$ cat src/rtl/touch_detector.sv
// Capacitive touch detector: averages a calibration baseline, then debounces
// press/release decisions with hysteresis and tracks slow baseline drift.
module touch_detector #(
   parameter int CAL_SHIFT     = 4,
   parameter int TOUCH_DELTA   = 500,
   parameter int RELEASE_DELTA = 250,
   parameter int DEBOUNCE      = 3
) (
   input  logic        clock_i,
   input  logic        resetn_i,
   input  logic [31:0] count_in_i,
   input  logic        count_valid_i,
   input  logic        recalibrate_i,
   output logic        touched_o,
   output logic        press_o,
   output logic        release_o,
   output logic        calibrated_o,
   output logic [31:0] baseline_o
);

   typedef enum logic [2:0] {
      CALIB      = 3'd0,
      RELEASED   = 3'd1,
      PRESS_PEND = 3'd2,
      PRESSED    = 3'd3,
      REL_PEND   = 3'd4
   } state_t;

   localparam int          SUM_W    = 32 + CAL_SHIFT;
   localparam logic [31:0] TOUCH_TH = 32'(TOUCH_DELTA);
   localparam logic [31:0] REL_TH   = 32'(RELEASE_DELTA);
   localparam logic [3:0]  DEB_N    = 4'(DEBOUNCE);

   state_t               state_q, state_d;
   logic [SUM_W-1:0]     sum_q, sum_d, sum_add;
   logic [CAL_SHIFT-1:0] samp_q, samp_d;
   logic [3:0]           deb_q, deb_d, deb_inc;
   logic [31:0]          baseline_q, baseline_d, delta;
   logic                 touched_q, touched_d;
   logic                 press_q, press_d;
   logic                 release_q, release_d;
   logic                 cal_q, cal_d;
   logic                 is_touch, is_rel;

   // Saturating difference: readings below baseline never wrap to large deltas
   assign delta    = (count_in_i > baseline_q) ? (count_in_i - baseline_q) : 32'd0;
   assign is_touch = (delta >= TOUCH_TH);
   assign is_rel   = (delta < REL_TH);
   assign sum_add  = sum_q + SUM_W'(count_in_i);
   assign deb_inc  = deb_q + 4'd1;

   always_comb begin
      state_d    = state_q;
      sum_d      = sum_q;
      samp_d     = samp_q;
      deb_d      = deb_q;
      baseline_d = baseline_q;
      touched_d  = touched_q;
      cal_d      = cal_q;
      press_d    = 1'b0;
      release_d  = 1'b0;

      if (recalibrate_i) begin
         state_d   = CALIB;
         cal_d     = 1'b0;
         touched_d = 1'b0;
         deb_d     = 4'd0;
         sum_d     = '0;
         samp_d    = '0;
      end else if (count_valid_i) begin
         case (state_q)
            CALIB: begin
               if (samp_q == {CAL_SHIFT{1'b1}}) begin
                  baseline_d = sum_add[CAL_SHIFT +: 32];
                  cal_d      = 1'b1;
                  state_d    = RELEASED;
                  sum_d      = '0;
                  samp_d     = '0;
               end else begin
                  sum_d  = sum_add;
                  samp_d = samp_q + 1'b1;
               end
            end
            RELEASED: begin
               if (is_touch) begin
                  if (DEBOUNCE == 1) begin
                     state_d   = PRESSED;
                     touched_d = 1'b1;
                     press_d   = 1'b1;
                     deb_d     = 4'd0;
                  end else begin
                     state_d = PRESS_PEND;
                     deb_d   = 4'd1;
                  end
               end else if (count_in_i > baseline_q) begin
                  baseline_d = baseline_q + 32'd1;
               end else if (count_in_i < baseline_q) begin
                  baseline_d = baseline_q - 32'd1;
               end
            end
            PRESS_PEND: begin
               if (is_touch) begin
                  if (deb_inc == DEB_N) begin
                     state_d   = PRESSED;
                     touched_d = 1'b1;
                     press_d   = 1'b1;
                     deb_d     = 4'd0;
                  end else begin
                     deb_d = deb_inc;
                  end
               end else begin
                  state_d = RELEASED;
                  deb_d   = 4'd0;
               end
            end
            PRESSED: begin
               if (is_rel) begin
                  if (DEBOUNCE == 1) begin
                     state_d   = RELEASED;
                     touched_d = 1'b0;
                     release_d = 1'b1;
                     deb_d     = 4'd0;
                  end else begin
                     state_d = REL_PEND;
                     deb_d   = 4'd1;
                  end
               end
            end
            REL_PEND: begin
               if (is_rel) begin
                  if (deb_inc == DEB_N) begin
                     state_d   = RELEASED;
                     touched_d = 1'b0;
                     release_d = 1'b1;
                     deb_d     = 4'd0;
                  end else begin
                     deb_d = deb_inc;
                  end
               end else begin
                  state_d = PRESSED;
                  deb_d   = 4'd0;
               end
            end
            default: state_d = CALIB;
         endcase
      end
   end

   always_ff @(posedge clock_i or negedge resetn_i) begin
      if (!resetn_i) begin
         state_q    <= CALIB;
         sum_q      <= '0;
         samp_q     <= '0;
         deb_q      <= 4'd0;
         baseline_q <= 32'd0;
         touched_q  <= 1'b0;
         press_q    <= 1'b0;
         release_q  <= 1'b0;
         cal_q      <= 1'b0;
      end else begin
         state_q    <= state_d;
         sum_q      <= sum_d;
         samp_q     <= samp_d;
         deb_q      <= deb_d;
         baseline_q <= baseline_d;
         touched_q  <= touched_d;
         press_q    <= press_d;
         release_q  <= release_d;
         cal_q      <= cal_d;
      end
   end

   assign touched_o    = touched_q;
   assign press_o      = press_q;
   assign release_o    = release_q;
   assign calibrated_o = cal_q;
   assign baseline_o   = baseline_q;

endmodule

$ cat config.mk
export PLATFORM = asap7
export DESIGN_NAME = touch_detector
export DESIGN_NICKNAME = d
export VERILOG_FILES = /design/src/rtl/touch_detector.sv
export SDC_FILE = /design/constraint.sdc
export NUM_CORES = 1
export LEC_CHECK = 0
export ABC_CLOCK_PERIOD_IN_PS = 688
export BUFFER_PORTS_ARGS = -buffer_cell BUFx4_ASAP7_75t_R
export CORE_MARGIN = 3
export CORE_UTILIZATION = 50
export CORNER = BC
export DETAILED_ROUTE_END_ITERATION = 6
export PLACE_DENSITY_LB_ADDON = 0.25
export SYNTH_ARGS = -nofsm -noshare
export SYNTH_HDL_FRONTEND = slang
export SYNTH_SLANG_ARGS = --single-unit
$ cat constraint.sdc
# times in ps, capacitances in fF
create_clock -name clock_i -period 688 [get_ports clock_i]
set_clock_uncertainty 20 [all_clocks]
set_input_delay 34.4 -clock clock_i [delete_from_list [all_inputs] [get_ports clock_i]]
set_output_delay 34.4 -clock clock_i [all_outputs]
set_load 1 [all_outputs]
# After elaboration in Yosys (flattened, before gate mapping)
# Cells that the tools add are included.
[totals]
reg_bits = 83
inputBits = 36
out_inout_bits = 36
elab_cells = 103
[classes]
add_sub_neg = 6
order_cmp = 4
n_eq_ne = 18
muxes = 52
bitwise_logic = 1
n_reduce_logical = 13
[ops]
columns = ["op", "count"]
rows = [
  ["$mux 32", 5],
  ["$mux 36", 4],
  ["$pmux 32 s2", 1],
  ["$mux 4", 11],
  ["$add 36x32->36", 1],
  ["$add 32x1->32 const B", 1],
  ["$ge 32x9->1 const B", 1],
  ["$gt 32x32->1", 1],
  ["$lt 32x32->1", 1],
  ["$lt 32x8->1 const B", 1],
  ["$sub 32x1->32 const B", 1],
  ["$sub 32x32->32", 1],
  ["$mux 3", 9],
  ["$ne 3x3->1 const B", 8],
  ["$mux 1", 19],
  ["$reduce_and 6->1", 3],
  ["$pmux 4 s4", 1],
  ["$pmux 3 s5", 1],
  ["$add 4x1->4 const B", 2],
  ["$ne 4x4->1 const B", 2],
  ["$reduce_bool 2->1", 4],
  ["$eq 3x2->1 const B", 2],
  ["$reduce_bool 5->1", 1],
  ["$eq 4x2->1 const B", 1],
  ["11 further kinds", 12],
]

# Depth between registers and ports, before layout
# Gate-level depths: netlist (run 1).
[logic_depth]
ltp_word = 7
mapped_depth = 23
mapped_depth_nobuf = 19

# Least setup slack after synthesis (run 1)
# No wires, ideal clock.
[synth_path]
kind = "register to register"
from = "register baseline_q[0] (netlist: baseline_o[0])"
to = "register baseline_q[28] (netlist: baseline_o[28])"
t_arrival_ps = 552.5
t_required_ps = 662.3
path_slack_ps = 109.8
path_stages_with_launch = 23
synth_period_minus_slack_ps = 578.2
cell_sequence = "DFFASRHQNx1 > OR2x2 > FAx1 > MAJx2 > AO211x2 > AO211x2 > AOI21x1 > OAI21x1 > INVx3 > BUFx6f > BUFx2 > BUFx2 > BUFx2 > FAx1 > NAND2x1 > AO21x1 > AO222x2 > OA211x2 > OR4x1 > AND3x1 > AO21x1 > AO22x1 > AO32x1"
[synth_via]
elab_chain_cells = 5
word_cells_on_any_way = 14
[synth_lines]
columns = ["element", "line", "rtl"]
rows = [
  ["from (decl)", "38", "logic [31:0] baseline_q, baseline_d, delta;"],
  ["from (signal assigned)", "165", "baseline_q <= baseline_d;"],
  ["$sub 32x32->32 (tied with other cells)", "46", "assign delta = (count_in_i > baseline_q) ? (count_in_i - baseline_q) : 32'd0;"],
  ["$mux 32 (on tied branches)", "46, 97", ""],
  ["$ge 32x9->1 or $mux 32 (tied branches)", "47, 95", ""],
  ["$ne 2x2->1 (no source line) or $mux 32 (tied branches)", "n/a", ""],
  ["$reduce_and 6->1 (no source line) or $pmux 32 s2 (tied branches)", "n/a", ""],
]
# Parallel ways exist; a longest one is shown, timed or not. The select of a mux whose other input is x is not followed.
# A chain may end at the register's enable or synchronous reset.

# Worst setup path in the final report (run 1)
[layout_path]
from = "register baseline_q[25] (netlist: baseline_o[25])"
to = "register baseline_q[28] (netlist: baseline_o[28])"
# The elaborated chain is that of the path after synthesis.

==> results of run 1 <==
==> power by group <==
part	internal, mW	switching, mW	leakage [nW]
Combinational	0.744	0.687	98.3
Clock	0.0443	0.0759	1.27
Sequential	0.221	0.166	8.89
Total	1.01	0.929	108
==> synthesized netlist by cell type (all sizes together) <==
cell       number
NOR2           30
AO222           1
OA31            5
MAJ            40
AND5           11
OAI22          29
OAI21          40
AND3           60
AO211           3
AOI211          7
AO31            2
DFFASRHQN      83
AOI22           8
OA22            2
OA211          52
INV           113
NOR3            1
BUF           102
FA              3
OR5            12
AND4           39
AO32           29
XNOR2         122
AOI21          27
AOI221          5
TIEHI           1
AO22           11
AO21          115
NAND3          10
OR4            26
AND2          101
OA21           62
AO221          14
XOR2           39
OR3            44
NAND2          48
OR2            30
==> repair_timing <==
item,4_1_cts,5_1_grt
endpoints found under the hold margin,55,2
gates resized for setup,0,0
hold buffers,9,1
==> worst paths after layout <==
| check | from | endpoint | slack [ps] |
|---|---|---|---|
| min in group asynchronous | resetn_i | sum_q[29]$_DFFE_PN0P_ | 7 |
| worst max register to register | baseline_o[25]$_DFFE_PN0P_ | baseline_o[28]$_DFFE_PN0P_ | 107 |
| max in group asynchronous | resetn_i | baseline_o[4]$_DFFE_PN0P_ | 586 |
| worst min-delay path | count_in_i[1] | sum_q[1]$_DFFE_PN0P_ | 5 |
| worst min register to register | touched_o$_DFFE_PN0P_ | touched_o$_DFFE_PN0P_ | 18 |
| worst max-delay path | baseline_o[25]$_DFFE_PN0P_ | baseline_o[28]$_DFFE_PN0P_ | 107 |
==> registers in the layout (all words and copies together) (netlist names) <==
| signal | flops |
|---|---|
| deb_q | 4 |
| baseline_o | 32 |
| touched_o | 1 |
| sum_q | 36 |
| state_q | 3 |
| release_o | 1 |
| press_o | 1 |
| samp_q | 4 |
| calibrated_o | 1 |
==> layer usage <==
layer / up-vias / track usage, % / wire length, um
M2: 7435 / 19.4 / 1550
M6: 0 / 0 / 0
M1: 4813 / - / -
M5: 0 / 1.68 / 103
M4: 88 / 2.69 / 518
M7: - / 0 / 0
M3: 964 / 18.3 / 2190
==> logic make-up (layout without fill, tap and decap cells) <==
kind of cell / Yosys count / in the layout / share of synthesized area [%]
AOI/OAI and AO/OA: 412 / 412 / 29.2
and+or+nand+nor: 412 / 412 / 23.7
buffers and inverters: 215 / 217 / 8.06
xor gates and xnor gates: 161 / 161 / 15.9
DFF: 83 / 83 / 19.4
adders and majority gates: 43 / 43 / 3.61
other: 1 / 83 / 0.0269
==> worst max-delay path, cell delays in order, from the launching register on <==
cell	delay (ps)
DFFASRHQNx1	81
XNOR2x2	37
OR4x1	37
OR4x1	40
OR4x2	44
OAI21x1	8
BUFx3	34
INVx3	30
FAx1	38
NAND2x1	14
AO21x1	21
AO222x2	31
OA211x2	29
OR4x1	28
AND3x1	14
AO21x1	18
AO22x1	20
AO32x1	23
==> per-stage QoR <==
| step | hold slack, ps | area, sq um | power, mW |
|---|---|---|---|
| floorplan | -2.50 | 166 | 1.62 |
| global placement | 18.2 | 170 | 1.80 |
| detailed placement | 18.5 | 170 | 1.80 |
| CTS | 0.119 | 172 | 1.93 |
| global route | 0.832 | 172 | 2.00 |
| finish | 5.35 | 172 | 1.94 |
==> layout make-up <==
class | count | area share, %
Clock buffer | 10 | 0.635
Clock inverter | 6 | 0.449
Inverter | 113 | 2.89
Multi-Input combinational cell | 1028 | 68.4
Sequential cell | 83 | 18.3
Tap cell | 130 | 2.20
Tie cell | 83 | 2.11
Timing Repair Buffer | 88 | 5.02
==> results by group, run 1 <==
Clock network
  • Worst-Skew Late Latency: 53 ps
  • Max H-tree Level: 3
  • Max Root-Sink Buffers: 2
  • CTS tree: built
  • Setup Buffers After CTS: 0
  • Clk sink count: 83
  • CTS buffer count: 9
  • Clk root buf: BUFx4
  • CTS clock-pin slew for the worst setup and hold paths: between 20 and 25 ps

Layout
  • Non-Filler Instances: roughly 1,500
  • ANT cells: 0
  • Most frequent cells in the layout: XNOR2x2 (117), AO21x1 (115), INVx1 (112)
  • Layout area overhead: 6.01%
  • Commonest non-fill, non-tap cell in the layout: XNOR2x2
  • Post-layout util: between 50% and 60%
  • Area of the multi-input gates: 118 sq um
  • NumNets Final: 1,445
  • Fillcell total: 1,741
  • Sequential cell area: 31.5 sq um
  • Share of cells above drive strength 1: 39.7%

STA
  • Worst-Margin Slew: ~200 ps
  • Setup WS post-layout: approximately 110 ps
  • Final Slew Violations: 0
  • Setup TNS: 0 ps
  • Setup violations, final: 0
  • Final Cycle Share: 84.4%
  • Max Freq: 1720 MHz
  • Max_slew headroom: 37.2%
  • Final Hold Vio Count: 0
  • Unrepaired setup endpoints after global routing: no
  • Period minus WS final: around 580 ps

Route
  • # DRC: 0
  • Vias post-DR: 13,300
  • Post-DRT Antenna Nets: 0
  • Iter 0 DRT Violations: 387
  • Via density: roughly 8.6
  • Final WL: roughly 4400 um
  • Pre-Repair DR Iteration Count: 4
  • Routed WL per cell: between 2 and 3 um

Floorplan
  • I/O pins: 72
  • Die width: around 24 um
  • Die height: about 24 um
  • Core area: 316 sq um
  • Num rows: 65
  • Initial core utilization: 51.5%
  • DIE AREA: 577 sq um

Global routing
  • Largest net degree at the start of global routing: 84
  • Remaining Overflow, GRT: 0
  • Vias in the first global route: ~12,000
  • First-pass GRT wire length: roughly 6500 um
  • Total GRT Usage: under 10%

Pwr
  • PD cells: about 11,000 mW/mm^2
  • VDD IR max: 2600 uV
  • Pleak: approximately 110 nW

Run status
  • Outcome: complete, no violations

Flow run
  • Max-cap violations: 0

Synthesis
  • Sequential share of the synthesized area: around a fifth
  • Synth area leader: DFFASRHQNx1
  • Synth Instances: roughly 1,300
  • Yosys reg bits: 83
  • Count of cell types in the netlist: between 40 and 50
  • Yosys warning total: 1
  • Synth area leaders: DFFASRHQNx1 (19%), XNOR2x2 (12%), AO21x1 (6.2%)
  • Cell Area, Synth: approximately 160 sq um
  • Synth top area share: about a fifth
  • Avg Synthesized Cell Area: roughly 0.12 sq um

Setup path
  • Crit path DAT: around 600 ps
  • Crit start category: flop
  • R2r worst-path depth: 17
  • Worst Path Required: roughly 700 ps
  • Worst setup path category: reg2reg
  • Critical path peak fanout: 26
  • CP endpoint kind: flop

Place
  • Dpl ws: around 110 ps
  • Placed Instances: 1,515
  • Dpl hpwl: roughly 3400 um
  • Port Buffers: 71
  • Global placement routability congestion: 0.599

Min path
  • Hold crit path type: in2reg
  • Hold path depth: 4
(Power assumes the default switching activity.)
==> run 2: changes to the inputs <==
- ABC_AREA: not set -> 1
- ABC_CLOCK_PERIOD_IN_PS: 688 -> 490
- clock period: 688 -> 490 ps (I/O delays scaled with it)
==> results by group, run 2 <==
Run status
  • Outcome: complete, no violations

Setup path
  • Worst Path Required: 508 ps (-210 ps)
  • Reg-to-reg slack, setup: 10 ps (-97 ps)
  • Critical path peak fanout: 56 (+120%)
  • CP endpoint kind: flop
  • Crit-path leading delay family: simple AND/OR/NAND/NOR gates
  • Worst setup path category: reg2reg
  • Crit start category: flop
  • CP max stage delay: 62 ps (-19 ps)
  • Slowest CP cell: DFFASRHQNx1
  • Crit path DAT: 498 ps (-113 ps)
  • WP buf/inv: 4 (+2)
  • CP Cell Sequence: XOR2x2, INVx3, NOR2x2, NAND2x2, NOR2x2, NAND2x2, NOR3x1, AOI21x1, BUFx6f, XOR2x2, INVx1, NAND2x1, NOR2x1, NAND2x1, INVx1, NAND3x1, AO21x1, AOI21x1, OAI21x1

Clock network
  • Max Root-Sink Buffers: 2 (unchanged)
  • Max H-tree Level: 3 (unchanged)
  • Clk sink count: 83 (unchanged)
  • CTS tree: built
  • CTS buffer count: 9 (unchanged)
  • Clk root buf: BUFx4
  • Worst-Skew Late Latency: 51 ps (-2 ps)
  • CTS clock-pin slew for the worst setup and hold paths: 21 ps (-2 ps)

Synthesis
  • Area share of fa/ha/maj cells after synthesis: 0.744% (-2.9 points)
  • Simple-gate area share of the yosys netlist: 29.8% (+6.1 points)
  • Yosys reg bits: 83 (unchanged)
  • Post-synthesis compound-gate area fraction: 28.6% (-0.65 points)
  • Avg Synthesized Cell Area: 0.112 sq um (-8.2%)
  • Count of cell types in the netlist: 39 (-11%)
  • Top cells by count, synth: INVx1 (257), NAND2x1 (218), NOR2x1 (196)
  • Top FF cell, synth: DFFASRHQNx1
  • Synth area leader: DFFASRHQNx1
  • Yosys warning total: 1 (unchanged)
  • Synth top area share: 16.7% (-2.6 points)
  • XOR/XNOR share of the synthesized area: 15.1% (-0.84 points)
  • Cell Area, Synth: 188 sq um (+16%)
  • Asr flop ratio synth: 100% (unchanged)
  • Most common cell in the netlist: INVx1
  • Sequential share of the synthesized area: 16.7% (-2.6 points)
  • Synth area leaders: DFFASRHQNx1 (17%), NAND2x1 (10%), XOR2x2 (10%)
  • Synth Instances: 1,674 (+26%)
  • Largest family of logic cells by synthesized area: simple AND/OR/NAND/NOR gates

Layout
  • ANT cells: 0 (unchanged)
  • Non-Filler Instances: 1,958 (+27%)
  • Sequential cell area: 31.5 sq um (unchanged)
  • Biggest register: sum_q
  • Most frequent cells in the layout: INVx1 (257), NAND2x1 (218), NOR2x1 (196)
  • Max FFs per register: 36 (unchanged)
  • Fillcell total: 2,057 (+18%)
  • Post-layout util: 55.4% (+0.85 points)
  • NumNets Final: 1,852 (+28%)
  • Area of the multi-input gates: 140 sq um (+19%)
  • Share of cells above drive strength 1: 25.6% (-14 points)
  • Layout area overhead: 7.69%
  • Commonest non-fill, non-tap cell in the layout: INVx1

Route
  • Via density: 7.26 (-16%)
  • M4 wire len: 507 um (-2.1%)
  • Vias post-DR: 14,200 (+6.9%)
  • Iter 0 DRT Violations: 240 (-38%)
  • Post-DRT Antenna Nets: 0 (unchanged)
  • WL M2: 1670 um (+7.4%)
  • M3 wire len: 2230 um (+1.8%)
  • # DRC: 0 (unchanged)
  • Routed WL per cell: 2.34 um (-17%)
  • Final WL: 4580 um (+5.2%)
  • Pre-Repair DR Iteration Count: 4 (unchanged)

STA
  • Final Slew Violations: 0 (unchanged)
  • Max Freq: 2080 MHz (+21%)
  • Setup WS post-layout: 10.2 ps (-97.0 ps)
  • Hold_ws: 2.87 ps (-2.48 ps)
  • Setup TNS: 0 ps (unchanged)
  • Period minus WS final: 480 ps (-101 ps)
  • Final Hold Vio Count: 0 (unchanged)
  • Max_slew headroom: 42.7% (+5.5 points)
  • Final Cycle Share: 97.9% (+14 points)
  • Worst-Margin Slew: 183 ps (-17.5 ps)
  • Unrepaired setup endpoints after global routing: no
  • Setup violations, final: 0 (unchanged)

Global routing
  • First-pass GRT wire length: 6950 um (+7.1%)
  • Remaining Overflow, GRT: 0 (unchanged)
  • Largest net degree at the start of global routing: 62 (-26%)
  • Total GRT Usage: 8.47% (-0.28 points)
  • Vias in the first global route: 13,100 (+13%)

Pwr
  • Pleak: 122 nW (+12%)
  • VDD IR max: 5060 uV (+95%)
  • Sequential cell fraction of total power: 11.7% (-8.3 points)
  • Internal: 2.07 mW (+110%)
  • Combinational power share: 84.2% (+10 points)
  • PD cells: 21,700 mW/mm^2 (+93%)
  • Switch share: 52.8% (+4.8 points)
  • Net Switching: 2.32 mW (+150%)
  • Clk pwr share: 4.1% (-2.1 points)

Place
  • Global placement routability congestion: 0.641 (+7.0%)
  • Dpl ws: 31.2 ps (-83.3 ps)
  • Placed Instances: 1,929 (+27%)
  • Dpl hpwl: 3890 um (+16%)
  • Port Buffers: 71 (unchanged)

Floorplan
  • Num rows: 70 (+7.7%)
  • Die width: 25.4 um (+5.7%)
  • Core area: 365 sq um (+16%)
  • DIE AREA: 645 sq um (+12%)
  • Initial core utilization: 51.5% (about the same)
  • I/O pins: 72 (unchanged)
  • Die height: 25.4 um (+5.7%)

Flow run
  • Max-cap violations: 0 (unchanged)

Min path
  • Hold crit path type: in2async
run 2: logic make-up after synthesis:
logic type / after synthesis
and+or+nand+nor: 598
AOI/OAI and AO/OA: 484
buffers and inverters: 322
xor gates and xnor gates: 177
DFF: 83
adders and majority gates: 9
other: 1
run 2: what timing repair did:
action | 4_1_cts | 5_1_grt
setup endpoints to repair | 0 | 4
hold endpoints to repair | 92 | 0
setup buffers | 0 | 3
hold buffers | 10 | 0
gates resized for setup | 0 | 0
run 2: final cells by class:
| cell class | count | share of cell area, % |
|---|---|---|
| repair buffers | 104 | 5.02 |
| flip-flops and latches | 83 | 15.5 |
| inverters | 264 | 5.78 |
| clock buffers | 12 | 0.713 |
| tie cells | 83 | 1.79 |
| multi-input cells | 1268 | 69.0 |
| well taps | 140 | 2.02 |
| clock inverters | 4 | 0.187 |
run 2: worst reg2reg max path: stages (launching register included):
cell and delay, ps:
DFFASRHQNx1 62, XOR2x2 36, INVx3 12, NOR2x2 12
NAND2x2 15, NOR2x2 14, NAND2x2 15, NOR3x1 13
AOI21x1 23, BUFx6f 30, XOR2x2 84, INVx1 13
NAND2x1 19, NOR2x1 19, NAND2x1 14, INVx1 12
NAND3x1 19, AO21x1 19, AOI21x1 8, OAI21x1 11
run 2: path summary, 6_finish.rpt:
kind | depth (start not counted) | startpoint | endpoint
min in group clock_i | 5 | count_valid_i | sum_q[29]$_DFFE_PN0P_
worst max-delay path | 19 | baseline_o[18]$_DFFE_PN0P_ | baseline_o[24]$_DFFE_PN0P_
max in group asynchronous | 5 | resetn_i | sum_q[12]$_DFFE_PN0P_
worst min-delay path | 4 | resetn_i | baseline_o[14]$_DFFE_PN0P_
worst max register to register | 19 | baseline_o[18]$_DFFE_PN0P_ | baseline_o[24]$_DFFE_PN0P_
worst min register to register | 1 | touched_o$_DFFE_PN0P_ | touched_o$_DFFE_PN0P_
run 2: power by group through the flow:
stage | Combinational (mW) | Clock (mW) | Sequential (mW)
3_3_place_gp | 3.65 | 0 | 0.517
3_5_place_dp | 3.67 | 0 | 0.521
6_report | 3.70 | 0.178 | 0.514
2_1_floorplan | 3.33 | 0 | 0.463
4_1_cts | 3.68 | 0.181 | 0.513
5_1_grt | 3.84 | 0.188 | 0.523
run 2: per-stage QoR:
step / area, sq um / total power, mW
final: 202 / 4.39
after CTS: 202 / 4.37
after global placement: 200 / 4.17
after floorplan: 192 / 3.79
after global routing: 202 / 4.55
after detailed placement: 200 / 4.19
run 2: routing by layer:
layer	GRT usage, %	part of all wire [%]	vias up
M7	0	0	-
M6	0	0	0
M5	2.38	4.0	2
M4	1.49	11	114
M3	17.3	49	774
M2	19.7	36	7823
M1	-	-	5500
==> run 3: changes to the inputs <==
- ABC_CLOCK_PERIOD_IN_PS: 490 -> 540
- CAP_MARGIN: not set -> 20
- RECOVER_POWER: not set -> 50
- clock period: 490 -> 540 ps (I/O delays scaled with it)
==> results by group, run 3 (synthesized netlist as in run 2, its figures left out) <==
Clock network
  • Worst-Skew Late Latency: 51 ps (about the same)
  • Max Root-Sink Buffers: 2 (unchanged)
  • Max H-tree Level: 3 (unchanged)
  • Clk sink count: 83 (unchanged)
  • CTS tree: built
  • Clk root buf: BUFx4
  • CTS clock-pin slew for the worst setup and hold paths: 23 ps (+2 ps)
  • CTS resizes: 0 (unchanged)
  • CTS buffer count: 9 (unchanged)

Global routing
  • Vias in the first global route: 13,200 (+0.84%)
  • M4 Track Usage GR: 1.62% (+0.13 points)
  • Remaining Overflow, GRT: 0 (unchanged)
  • Total GRT Usage: 8.43% (-0.035 points)
  • Largest net degree at the start of global routing: 71 (+15%)
  • Most Crowded Layer GR: M2
  • M2 usage: 19.0% (-0.69 points)
  • GR Layer Usage M3: 17.6% (+0.35 points)
  • First-pass GRT wire length: 6940 um (-0.10%)

Route
  • Routed WL per cell: 2.35 um (+0.32%)
  • Vias post-DR: 14,300 (+0.32%)
  • Pre-Repair DR Iteration Count: 4 (unchanged)
  • Post-DRT Antenna Nets: 0 (unchanged)
  • Iter 0 DRT Violations: 204 (-15%)
  • M3 wire len: 2270 um (+2.1%)
  • WL M2: 1620 um (-3.0%)
  • Via density: 7.34 (+1.2%)
  • Final WL: 4560 um (-0.50%)
  • M4 wire len: 503 um (-0.79%)
  • # DRC: 0 (unchanged)

Min path
  • Hold path depth: 4
  • Worst Hold Path EP: sum_q[1]$_DFFE_PN0P_
  • Hold crit path type: in2reg
  • Hold path startpoint: count_in_i[1]

Setup path
  • Worst Path Required: 557 ps (+49 ps)
  • CP endpoint kind: flop
  • Worst r2r dst: baseline_o[26]$_DFFE_PN0P_
  • Worst setup path category: reg2reg
  • Crit start category: flop
  • R2R Path Start: baseline_o[0]$_DFFE_PN0P_
  • R2r worst-path depth: 22 (+3)
  • Crit path DAT: 510 ps (+13 ps)
  • Reg-to-reg slack, setup: 47 ps (+37 ps)
  • Critical path peak fanout: 57 (+1.8%)

Flow run
  • Max-cap violations: 0 (unchanged)

Place
  • Global placement routability congestion: 0.630 (-1.8%)
  • Dpl hpwl: 3880 um (-0.27%)
  • Port Buffers: 71 (unchanged)

STA
  • Final Hold Vio Count: 0 (unchanged)
  • Unrepaired setup endpoints after global routing: no
  • Worst-Margin Slew: 289 ps (+106 ps)
  • Setup violations, final: 0 (unchanged)
  • Final Cycle Share: 91.3% (-6.6 points)
  • Max Freq: 2030 MHz (-2.7%)
  • Final Slew Violations: 0 (unchanged)
  • Period minus WS final: 493 ps (+13.3 ps)
  • Max_slew headroom: 9.54% (-33 points)
  • Setup TNS: 0 ps (unchanged)

Layout
  • Biggest register: sum_q
  • Layout area overhead: 6.75%
  • Most frequent cells in the layout: INVx1 (257), NAND2x1 (218), NOR2x1 (196)
  • ANT cells: 0 (unchanged)
  • Commonest non-fill, non-tap cell in the layout: INVx1
  • Share of cells above drive strength 1: 25.0% (-0.66 points)
  • Fillcell total: 2,093 (+1.8%)
  • Max FFs per register: 36 (unchanged)
  • NumNets Final: 1,838 (-0.76%)

Floorplan
  • Die height: 25.4 um (unchanged)
  • Core area: 365 sq um (unchanged)
  • I/O pins: 72 (unchanged)
  • Die width: 25.4 um (unchanged)
  • DIE AREA: 645 sq um (unchanged)
  • Num rows: 70 (unchanged)
  • Initial core utilization: 51.5% (unchanged)

Run status
  • Outcome: complete, no violations

Pwr
  • VDD IR max: 4800 uV (-5.3%)
  • PD cells: 19,600 mW/mm^2 (-9.4%)
  • Total power: 3.94 mW (-10%)
  • Pleak: 120 nW (-1.3%)
==> run 3: cell type report <==
| cell class | count | area [sq um] | area share, % |
|---|---|---|---|
| multi-input cells | 1268 | 140 | 69.6 |
| flip-flops and latches | 83 | 31.5 | 15.7 |
| clock buffers | 10 | 1.09 | 0.545 |
| inverters | 264 | 11.7 | 5.83 |
| clock inverters | 4 | 0.335 | 0.167 |
| well taps | 140 | 4.08 | 2.03 |
| repair buffers | 90 | 8.79 | 4.38 |
| tie cells | 83 | 3.63 | 1.81 |
==> run 3: worst max path at each step <==
| stage | startpoint | end | slack (ps) |
|---|---|---|---|
| after floorplan | baseline_o[0]$_DFFE_PN0P_ | baseline_o[18]$_DFFE_PN0P_ | 81 |
| after global placement | baseline_o[0]$_DFFE_PN0P_ | baseline_o[31]$_DFFE_PN0P_ | 67 |
| after detailed placement | baseline_o[0]$_DFFE_PN0P_ | baseline_o[31]$_DFFE_PN0P_ | 63 |
| after CTS | baseline_o[0]$_DFFE_PN0P_ | baseline_o[31]$_DFFE_PN0P_ | 58 |
| after global routing | baseline_o[0]$_DFFE_PN0P_ | baseline_o[31]$_DFFE_PN0P_ | 31 |
| final | baseline_o[0]$_DFFE_PN0P_ | baseline_o[26]$_DFFE_PN0P_ | 47 |
==> run 3: critical path, cell delays in order (launching register included) <==
cell         delay [ps]
DFFASRHQNx1          67
NOR2x1               21
INVx1                13
FAx1                 24
INVx1                25
NAND2x1              10
AOI21x1              18
NAND2x1              11
AOI21x1              11
OAI21x1               9
AOI21x1              18
BUFx6f               29
XOR2x2               41
INVx1                14
NAND2x1              16
NOR2x1               17
AND2x2               20
INVx1                 8
OAI21x1              13
NOR2x1               12
NAND2x1              10
AOI21x1               9
OAI21x1              11
==> run 3: metal layers <==
metal | vias up | share of wire [%]
M1 | 5471 | -
M2 | 7871 | 35
M3 | 806 | 50
M4 | 111 | 11
M5 | 0 | 3.7
M6 | 0 | 0
M7 | - | 0
==> run 3: repair_timing <==
item | CTS | global route
setup buffers | 0 | 0
endpoints found under the hold margin | 92 | 3
hold buffers | 8 | 2
==> run 3: power by group <==
group / switching, mW / total, mW / internal (mW)
Sequential: 0.157 / 0.491 / 0.334
Combinational: 1.85 / 3.31 / 1.45
Clock: 0.0890 / 0.142 / 0.0529
==> run 3: stage by stage <==
step	hold WS, ps	utilization, %	instances	area (sq um)	worst slack [ps]
after floorplan	-9.90	-	1756	192	81.4
after global routing	1.94	54.9	1942	201	30.8
after detailed placement	18.7	54.3	1918	199	62.7
after global placement	18.3	54.3	1918	199	67.1
after CTS	0.731	54.9	1940	201	57.8
final	5.01	54.9	1942	201	46.9
